$ cat src/rtl/clk_rst_monitor.sv
// clk_rst_monitor: measures the period of an asynchronous monitored clock and
// the low width of an asynchronous monitored reset, in sys_clk cycles, and
// raises sticky flags for out-of-range periods, clock loss and short resets.
module clk_rst_monitor #(
  parameter int CNT_W          = 16,
  parameter int MIN_PERIOD     = 4,
  parameter int MAX_PERIOD     = 16,
  parameter int MIN_RST_CYCLES = 10
) (
  input  logic             sys_clk,
  input  logic             sys_rst,
  input  logic             mon_en,
  input  logic             mon_clk,
  input  logic             mon_rst_n,
  input  logic             clr_err,
  output logic [CNT_W-1:0] period,
  output logic             period_vld,
  output logic [CNT_W-1:0] rst_width,
  output logic             rst_width_vld,
  output logic             clk_alive,
  output logic             err_period,
  output logic             err_timeout,
  output logic             err_rst_short
);

  localparam logic [CNT_W-1:0] L_MIN_P = CNT_W'(MIN_PERIOD);
  localparam logic [CNT_W-1:0] L_MAX_P = CNT_W'(MAX_PERIOD);
  localparam logic [CNT_W-1:0] L_MIN_R = CNT_W'(MIN_RST_CYCLES);

  typedef enum logic {C_IDLE, C_MEASURE} cst_t;
  typedef enum logic {R_RUN, R_IN_RST}   rst_t;

  logic             r_clk_s1, r_clk_s2, r_clk_h;
  logic             r_rst_s1, r_rst_s2, r_rst_h;
  cst_t             r_cst, w_cst_nxt;
  rst_t             r_rst, w_rst_nxt;
  logic [CNT_W-1:0] r_pcnt, r_rcnt;
  logic [CNT_W-1:0] r_period, r_rst_width;
  logic             r_period_vld, r_rst_width_vld, r_alive;
  logic             r_err_period, r_err_timeout, r_err_rst_short;

  logic w_clk_rise, w_rst_deassert, w_timeout;
  logic w_pmeas, w_perr, w_rst_entry, w_rmeas, w_rshort;

  assign w_clk_rise     = r_clk_s2 & ~r_clk_h;
  assign w_rst_deassert = r_rst_s2 & ~r_rst_h;

  // Synchronizers plus history flops; clock idles low, reset idles high
  always_ff @(posedge sys_clk) begin
    if (sys_rst) begin
      r_clk_s1 <= 1'b0; r_clk_s2 <= 1'b0; r_clk_h <= 1'b0;
      r_rst_s1 <= 1'b1; r_rst_s2 <= 1'b1; r_rst_h <= 1'b1;
    end else begin
      r_clk_s1 <= mon_clk;   r_clk_s2 <= r_clk_s1; r_clk_h <= r_clk_s2;
      r_rst_s1 <= mon_rst_n; r_rst_s2 <= r_rst_s1; r_rst_h <= r_rst_s2;
    end
  end

  // Clock FSM next state; a rise in the threshold cycle beats the timeout
  always_comb begin
    w_cst_nxt = r_cst;
    w_timeout = 1'b0;
    if (!mon_en) begin
      w_cst_nxt = C_IDLE;
    end else begin
      case (r_cst)
        C_IDLE:    if (w_clk_rise) w_cst_nxt = C_MEASURE;
        C_MEASURE: if (!w_clk_rise && r_pcnt == L_MAX_P) begin
                     w_timeout = 1'b1;
                     w_cst_nxt = C_IDLE;
                   end
        default:   w_cst_nxt = C_IDLE;
      endcase
    end
  end

  // Reset FSM next state
  always_comb begin
    w_rst_nxt = r_rst;
    if (!mon_en) begin
      w_rst_nxt = R_RUN;
    end else begin
      case (r_rst)
        R_RUN:    if (!r_rst_s2) w_rst_nxt = R_IN_RST;
        R_IN_RST: if (w_rst_deassert) w_rst_nxt = R_RUN;
        default:  w_rst_nxt = R_RUN;
      endcase
    end
  end

  // Measurement events, evaluated in the cycle they are detected
  always_comb begin
    w_pmeas     = mon_en && (r_cst == C_MEASURE) && w_clk_rise;
    w_perr      = w_pmeas && ((r_pcnt < L_MIN_P) || (r_pcnt > L_MAX_P));
    w_rst_entry = mon_en && (r_rst == R_RUN) && !r_rst_s2;
    w_rmeas     = mon_en && (r_rst == R_IN_RST) && w_rst_deassert;
    w_rshort    = w_rmeas && (r_rcnt < L_MIN_R);
  end

  // State registers
  always_ff @(posedge sys_clk) begin
    if (sys_rst) begin
      r_cst <= C_IDLE;
      r_rst <= R_RUN;
    end else begin
      r_cst <= w_cst_nxt;
      r_rst <= w_rst_nxt;
    end
  end

  // Period counter: cycles since last rise, saturating
  always_ff @(posedge sys_clk) begin
    if (sys_rst || !mon_en)  r_pcnt <= '0;
    else if (w_clk_rise)     r_pcnt <= CNT_W'(1);
    else if (!(&r_pcnt))     r_pcnt <= r_pcnt + 1'b1;
  end

  // Reset-width counter: 1 in the entry cycle, counts while in IN_RST
  always_ff @(posedge sys_clk) begin
    if (sys_rst || !mon_en)  r_rcnt <= '0;
    else if (w_rst_entry)    r_rcnt <= CNT_W'(1);
    else if (r_rst == R_IN_RST) begin
      if (!(&r_rcnt))        r_rcnt <= r_rcnt + 1'b1;
    end else                 r_rcnt <= '0;
  end

  // Captured results, valid pulses and liveness
  always_ff @(posedge sys_clk) begin
    if (sys_rst) begin
      r_period        <= '0;
      r_rst_width     <= '0;
      r_period_vld    <= 1'b0;
      r_rst_width_vld <= 1'b0;
      r_alive         <= 1'b0;
    end else begin
      r_period_vld    <= w_pmeas;
      r_rst_width_vld <= w_rmeas;
      if (w_pmeas) r_period    <= r_pcnt;
      if (w_rmeas) r_rst_width <= r_rcnt;
      if (!mon_en || w_timeout)   r_alive <= 1'b0;
      else if (w_pmeas && !w_perr) r_alive <= 1'b1;
    end
  end

  // Sticky errors; a new event outranks a same-cycle clear
  always_ff @(posedge sys_clk) begin
    if (sys_rst) begin
      r_err_period    <= 1'b0;
      r_err_timeout   <= 1'b0;
      r_err_rst_short <= 1'b0;
    end else begin
      r_err_period    <= w_perr    | (r_err_period    & ~clr_err);
      r_err_timeout   <= w_timeout | (r_err_timeout   & ~clr_err);
      r_err_rst_short <= w_rshort  | (r_err_rst_short & ~clr_err);
    end
  end

  assign period        = r_period;
  assign period_vld    = r_period_vld;
  assign rst_width     = r_rst_width;
  assign rst_width_vld = r_rst_width_vld;
  assign clk_alive     = r_alive;
  assign err_period    = r_err_period;
  assign err_timeout   = r_err_timeout;
  assign err_rst_short = r_err_rst_short;

endmodule

$ cat config.mk
export PLATFORM = asap7
export DESIGN_NAME = clk_rst_monitor
export DESIGN_NICKNAME = d
export VERILOG_FILES = /design/src/rtl/clk_rst_monitor.sv
export SDC_FILE = /design/constraint.sdc
export NUM_CORES = 1
export LEC_CHECK = 0
export ABC_AREA = 1
export BUFFER_PORTS_ARGS = -buffer_cell BUFx2_ASAP7_75t_R
export CORE_ASPECT_RATIO = 0.6
export CORE_MARGIN = 1.5
export CORE_UTILIZATION = 57
export CORNER = TC
export CTS_BUF_LIST = BUFx8_ASAP7_75t_R
export DETAILED_ROUTE_END_ITERATION = 16
export PLACE_DENSITY = 0.89
export SYNTH_ARGS = -nofsm -noshare
export SYNTH_HDL_FRONTEND = slang
export SYNTH_SLANG_ARGS = --single-unit
$ cat constraint.sdc
# times in ps, capacitances in fF
create_clock -name sys_clk -period 260 [get_ports sys_clk]
set_input_delay 13 -clock sys_clk [delete_from_list [all_inputs] [get_ports sys_clk]]
set_output_delay 13 -clock sys_clk [all_outputs]
set_load 0.5 [all_outputs]
# [Yosys cells after proc, flatten, opt, wreduce, memory -nomap -nowiden]
# Cells that the tools add are included.
[word_totals] inputBits=6 register_bits=78 elab_cells=79 latchBits=0 ram_bits=0 output_inout_bits=38 memories=0 rom_bits=0
[op_classes] reduce_logical=23 div_mod_pow=0 mux=14 n_mul=0 shift=0 bitwise=14 eq_ne=3 order_cmp=3 add_sub_neg=2
[ops] cell="$add A16 B1 Y16 const B" n=2
[ops] cell="$reduce_and A16 Y1" n=2
[ops] cell="$eq A16 B5 Y1 const B" n=1
[ops] cell="$gt A16 B5 Y1 const B" n=1
[ops] cell="$lt A16 B3 Y1 const B" n=1
[ops] cell="$lt A16 B4 Y1 const B" n=1
[ops] cell="$mux W1" n=12
[ops] cell="$logic_and A1 B1 Y1" n=10
[ops] cell="$not A1 Y1" n=6
[ops] cell="$reduce_or A2 Y1" n=3
[ops] cell="$and A1 B1 Y1" n=5
[ops] cell="$logic_not A1 Y1" n=4
[ops] cell="$pmux W1 S2" n=2
[ops] cell="$logic_or A1 B1 Y1" n=3
[ops] cell="$ne A3 B3 Y1 const B" n=1
[ops] cell="$or A1 B1 Y1" n=3
[ops] cell="$reduce_or A3 Y1" n=1
[ops] cell="$ne A2 B2 Y1 const B" n=1

# [Depth between registers and ports, before layout]
# Gate-level depths: netlist (run 1).
[logic_depth] depth_word=9 ltp_mapped=8 mapped_depth_nobuf=7

# [Least setup slack after synthesis (run 1)]
# Ideal clock, no wire load.
[synth_timing] path_type="register to register" startpoint="reg r_rcnt[6]" endpoint="reg r_rcnt[11]" path_slack_ps=17.4 setup_time_ps=21.4 t_required_ps=238.6 n_path_buf=0 arrival_time_ps=221.2 period_less_slack_ps=242.6 path_stages_with_launch=8 path_cell_list="DFFHQNx1 -> NOR2x1 -> AND2x2 -> INVx1 -> NOR2x2 -> NAND2x1 -> XNOR2x2 -> AOI21x1"
[synth_via] elab_chain_cells=1 word_cells_on_any_way=2
[synth_lines] element="start, declared" line_no="37" source="logic [CNT_W-1:0] r_pcnt, r_rcnt;"
[synth_lines] element="start signal, assigned" line_no="123" source="if (!(&r_rcnt)) r_rcnt <= r_rcnt + 1'b1;"
[synth_lines] element="$add A16 B1 Y16 / $reduce_and A16 Y1 (equally long branches)" line_no="123"
# Parallel ways exist; a longest one is shown, timed or not.
# A chain may end at the register's enable or synchronous reset.

# [Final worst setup path (run 1)]
[layout_timing] startpoint="reg r_rcnt[1]" endpoint="reg r_rcnt[9]"
# The elaborated chain is that of the path after synthesis.

==> results.txt, run 1 <==
WP data arrival - 295 ps
Layout Area Growth over Synthesis - 15.75%
First-pass GRT wire length - 1631 um
Lkg Pwr - 62.15 nW
Hpwl dp - 739.5 um
Yosys cell types - 30
Aggregate global-route resource usage - 7.748%
CTS Buffer Depth - 2
NumNets Final - 480
Ys Warns - 1
M2 Wirelength - 414 um
Yosys top cell area share - 43.11%
Synth Net Count - 412
Final slew viol count - 0
Max-cap viol count - 0
Critical path required time - 306 ps
Routed len/inst - 1.818 um
Die Area - 161.2 um^2
Maximum clock rate - 4029 MHz
Utilization after layout - 67.75%
# setup viols final - 0
Worst-Skew Late Latency - 54 ps
Final Hold Fails - 0
R2R Path Start - r_rcnt[1]
CTS tree - built
Port bufs - 43
WL M4 - 128 um
Top cells by area, synth - DFFHQNx1, OA21x2, INVx1, AOI21x1, XOR2x2
DRC viols - 0
FF+latch count, synth - 78
Site Rows - 27
Fin crit share - 95.46%
Slew margin rel. - 57.47%
Clock transition at path regs - 17 ps
Crit path launch - r_rcnt[1]
TritonRoute pass-1 iters - 3
Root buffer cell - BUFx8
Yosys top cell by area - DFFHQNx1
Vias in the first global route - 3293
CP max FO - 12
Seq/Total Area, Yosys - 43.11%
Htree depth - 3
CORE AREA - 90.15 um^2
Clk_skew - 3.219 ps
Commonest cells in the netlist - INVx1, DFFHQNx1, OA21x2
Num ports - 44
Fin Setup TNS - 0 ps
Die width - 15.42 um
Most frequent cell after synthesis - INVx1
Crit Path Category - reg -> reg
Maximum vdd drop - 4174 uV
CP Capture Type - flip-flop
Vias - 3487
Largest net degree at the start of global routing - 31
DR WL M3 - 402 um
Post-synth ARST share - 0%
Clk sinks - 78
GR Overflow Total - 0
Die height - 10.45 um
Post-CTS Setup Bufs - 0
Startpoint types - flip-flop
Cell Area, Synth - 52.77 um^2
Final wirelength - 969 um
Synth Flop Type - DFFHQNx1
RSZ-0062 raised after global routing - false
Vias per inst - 6.542
Hold WC Path Type - in -> reg
Measured slew at the worst slew-check pin - 136.1 ps
Num CTS Buffers - 9
Antenna fix cells - 0
Initial core utilization - 58.53%
Cell Pwr Density - 10790 nW/um^2
Min cycle time layout - 248.2 ps
Cells after Synth - 406
Share of post-route cells with drive strength above 1 - 40.08%
Hold_sp - clr_err
CTS resizes - 0
Avg Inst Size Synth - 0.1300 um^2
Starting DRT DRC Count - 94
Outcome - completed
Number of routed nets with antenna violations - 0
Gpl congestion - 0.5648
-- per-layer routing --
| metal | vias up | part of all wire (%) | global-route usage [%] |
|---|---|---|---|
| M1 | 1411 | - | - |
| M2 | 1816 | 43 | 19.68 |
| M3 | 228 | 41 | 13.05 |
| M4 | 32 | 13 | 3.317 |
| M5 | 0 | 2.4 | 1.845 |
| M6 | 0 | 0 | 0 |
| M7 | - | 0 | 0 |
-- metrics by stage --
| stage | std cells | power, mW | hold slack, ps | instance area [um^2] | setup WS [ps] |
|---|---|---|---|---|---|
| after floorplan | 406 | 0.3868 | 20.04 | 52.77 | 17.35 |
| after global placement | 510 | 0.3905 | 37.36 | 58.07 | 23.52 |
| after detailed placement | 510 | 0.3909 | 37.49 | 58.07 | 16.42 |
| after CTS | 533 | 0.6615 | 6.668 | 61.08 | 12.84 |
| after global routing | 533 | 0.6746 | 8.270 | 61.08 | 0.4844 |
| final | 533 | 0.6592 | 7.004 | 61.08 | 11.80 |
-- critical path: stages (launching register included) --
cell and delay [ps]:
DFFHQNx1 67, NOR2x2 28, NAND2x2 25, NOR2x2 20, NAND3x2 21, NOR2x2 29
INVx1 32, AOI21x1 16
-- state kept, by name (all words and copies together) (netlist names), 16 cells and up --
signal	cells
r_rcnt	16
rst_width	16
period	16
r_pcnt	16
-- final cells by class --
type	count	area, um^2
fill	413	29.07
sequential	78	22.74
multi-input combinational	230	25.17
timing repair buffer	69	5.307
clock inverter	6	0.7436
inverter	86	3.791
clock buffer	10	1.750
tap	54	1.575
-- power breakdown --
group	internal (mW)	leakage [nW]	total, mW	switching [mW]
Combinational	0.00807	42.1	0.0209	0.0128
Sequential	0.358	17.1	0.359	0.00162
Clock	0.142	3.02	0.279	0.137
-- path summary, 6_finish.rpt --
| kind | end | slack [ps] | cells past startpoint |
|---|---|---|---|
| max | r_rcnt[9] | 12 | 7 |
| min | err_timeout | 7 | 5 |
| max reg2reg | r_rcnt[9] | 12 | 7 |
| min reg2reg | r_rst_s2 | 49 | 1 |
-- cells by family (layout without fill, tap and decap cells) --
group,Yosys count,in the layout,share of synthesized area (%)
and+or+nand+nor,102,102,19.67
AOI/OAI and AO/OA,108,108,21.94
buffers and inverters,98,171,9.201
DFF,78,78,43.11
xor gates and xnor gates,20,20,6.079
-- what timing repair did --
action | CTS | global route
setup endpoints to repair | 0 | 0
hold buffers | 7 | 0
endpoints found under the hold margin | 8 | 0
-- layout by cell type (no fill, tap or decap) --
cell type,count
INVx1,84
DFFHQNx1,78
OA21x2,62
BUFx2,50
AOI21x1,30
NAND2x1,27
NOR2x1,26
BUFx3,19
XOR2x2,18
BUFx8,10
AND4x1,9
AO21x1,9
AND3x1,8
AND2x2,8
NOR2x2,6
OR3x1,4
OAI21x1,4
NAND2x2,3
INVx2,3
NOR3x1,3
NAND3x1,3
INVx4,3
XNOR2x2,2
AND3x4,1
AND4x2,1
NAND3x2,1
AO31x2,1
OR2x2,1
OR4x1,1
OAI22x1,1
OA211x2,1
INVx5,1
CKINVDCx5p33,1
Note: power is estimated with default switching activity, not from simulation.
==> run 2: changes to the inputs <==
- BUFFER_PORTS_ARGS: -buffer_cell BUFx2_ASAP7_75t_R -> default
- DONT_BUFFER_PORTS: default -> 1
- PLACE_DENSITY: 0.89 -> 0.85
==> run 2 against run 1 <==
Total power decreased by 2.7%. Critical path depth increased by 1. Combinational power fell by 3%. Sequential share of layout area rose by 2.0 points. Non-clock buffer count is 38 lower. Setup slack gained 1.3 ps. Sequential power hardly changed. Clock power decreased by 6%. Die area is the same. Largest power group unchanged.
==> results.txt, run 2 (synthesized netlist as in run 1, its figures left out) <==
CP max FO - 15 (+3)
Vias in the first global route - 2985 (-9.4%)
Final Hold Fails - 0 (unchanged)
Clock transition at path regs - 16 ps (about the same)
NumNets Final - 442 (-7.9%)
Vias - 3360 (-3.6%)
Die height - 10.45 um (unchanged)
Die Area - 161.2 um^2 (unchanged)
Outcome - completed
Gpl congestion - 0.5432 (-3.8%)
Cell Pwr Density - 11070 nW/um^2 (+2.6%)
Max-cap viol count - 0 (unchanged)
Cell area after layout - 57.91 um^2 (-5.2%)
Hold Crit Depth - 3 (-2)
Lkg Pwr - 56.90 nW (-8.4%)
Fin crit share - 94.98% (-0.48 points)
Final wirelength - 966 um (-0.31%)
WP data arrival - 288 ps (-6 ps)
Utilization after layout - 64.24% (-3.5 points)
Hpwl dp - 729 um (-1.4%)
Maximum vdd drop - 5110 uV (+22%)
Post-route insts no fill - 494 (-7.3%)
Initial core utilization - 58.53% (unchanged)
Layout Area Growth over Synthesis - 9.754%
Reg2reg end - err_rst_short
Antenna fix cells - 0 (unchanged)
Slew margin rel. - 58.06% (+0.59 points)
Area after detailed placement - 54.73 um^2 (-5.7%)
Clk sinks - 78 (unchanged)
Hold WC Path Type - in -> reg
FF-to-FF setup slack - 13 ps (about the same)
Post-route setup slack - 13.05 ps (+1.252 ps)
First-pass GRT wire length - 1524 um (-6.6%)
Starting DRT DRC Count - 67 (-29%)
Most frequent cells in the layout - INVx1, DFFHQNx1, OA21x2, AOI21x1, NAND2x1
Final slew viol count - 0 (unchanged)
DRC viols - 0 (unchanged)
Site Rows - 27 (unchanged)
Port bufs - 0 (-100%)
# fillers - 408 (-1.2%)
Hold_sp - mon_en
Routed len/inst - 1.955 um (+7.6%)
Clk_skew - 3.489 ps (+0.2697 ps)
CTS tree - built
GR Overflow Total - 0 (unchanged)
Commonest non-fill, non-tap cell in the layout - INVx1
Number of routed nets with antenna violations - 0 (unchanged)
TritonRoute pass-1 iters - 3 (unchanged)
Vias per inst - 6.802 (+4.0%)
Crit Path Category - reg -> reg
Reg2Reg Depth - 8 (+1)
Place WS - 14.33 ps (-2.092 ps)
Maximum clock rate - 4049 MHz (+0.51%)
Measured slew at the worst slew-check pin - 134.2 ps (-1.897 ps)
Aggregate global-route resource usage - 7.408% (-0.34 points)
RSZ-0062 raised after global routing - false
R2R Path Start - r_rst_s2
Htree depth - 3 (unchanged)
Die width - 15.42 um (unchanged)
Fin Setup TNS - 0 ps (unchanged)
Largest net degree at the start of global routing - 31 (unchanged)
Root buffer cell - BUFx8
CORE AREA - 90.15 um^2 (unchanged)
Num CTS Buffers - 9 (unchanged)
Startpoint types - flip-flop
Num ports - 44 (unchanged)
CTS Buffer Depth - 2 (unchanged)
# setup viols final - 0 (unchanged)
Critical path required time - 302 ps (-5 ps)
Hold Crit Endpoint - r_rcnt[15]
Worst-Skew Late Latency - 53 ps (about the same)
Min cycle time layout - 246.9 ps (-1.252 ps)
Share of post-route cells with drive strength above 1 - 34.77% (-5.3 points)
Dpl cells - 464 (-9.0%)
CP Capture Type - flip-flop
[run 2: cell count changes in the layout (fill, tap and decap cells not counted), sizes merged]
cell / previous run / this run
BUF: 79 / 41
CKINVDC: 1 / 0
[run 2: timing repair]
| action | 4_1_cts | 5_1_grt |
|---|---|---|
| hold endpoints to repair | 20 | 1 |
| resized for setup | 0 | 1 |
| setup buffers | 0 | 0 |
| setup endpoints to repair | 0 | 3 |
| hold buffers | 14 | 1 |
[run 2: area by class of cell]
class | count | area [um^2] | area share, %
multi-input combinational | 230 | 25.17 | 43.45
timing repair buffer | 31 | 2.552 | 4.406
inverter | 86 | 3.805 | 6.571
clock buffer | 10 | 1.750 | 3.021
clock inverter | 5 | 0.3208 | 0.5539
sequential | 78 | 22.74 | 39.27
tap | 54 | 1.575 | 2.719
[run 2: power breakdown]
group | leakage, nW | internal, mW | switching [mW] | total (mW)
Combinational | 37.1 | 0.00771 | 0.0125 | 0.0203
Clock | 2.69 | 0.137 | 0.125 | 0.261
Sequential | 17.1 | 0.358 | 0.00163 | 0.360
[run 2: through the flow]
stage,total power [mW],hold WS (ps)
after CTS,0.6419,0.01361
after global routing,0.6532,5.665
after detailed placement,0.3875,10.80
after floorplan,0.3868,20.04
final,0.6413,3.657
after global placement,0.3871,10.37
[run 2: worst max-delay path: stages (launching register included)]
cell,delay [ps]
DFFHQNx1,60
INVx1,20
AND4x1,49
BUFx6f,31
NAND2x1,14
INVx1,12
NAND2x1,11
AOI21x1,13
BUFx2,21
[run 2: how the worst max path moves through the flow]
| stage | from | end | slack, ps |
|---|---|---|---|
| after global placement | r_pcnt[2] | r_pcnt[14] | 20 |
| after global routing | r_rst_s2 | err_rst_short | 5 |
| after CTS | r_rcnt[1] | r_rcnt[9] | 11 |
| after floorplan | r_rcnt[6] | r_rcnt[11] | 17 |
| final | r_rst_s2 | err_rst_short | 13 |
| after detailed placement | r_rcnt[1] | r_rcnt[12] | 14 |
[run 2: routing by layer]
metal	routed length (um)	GRT usage [%]
M2	396	17.92
M3	394	12.62
M4	145	3.890
M5	29	1.871
M6	0	0
M7	0	0
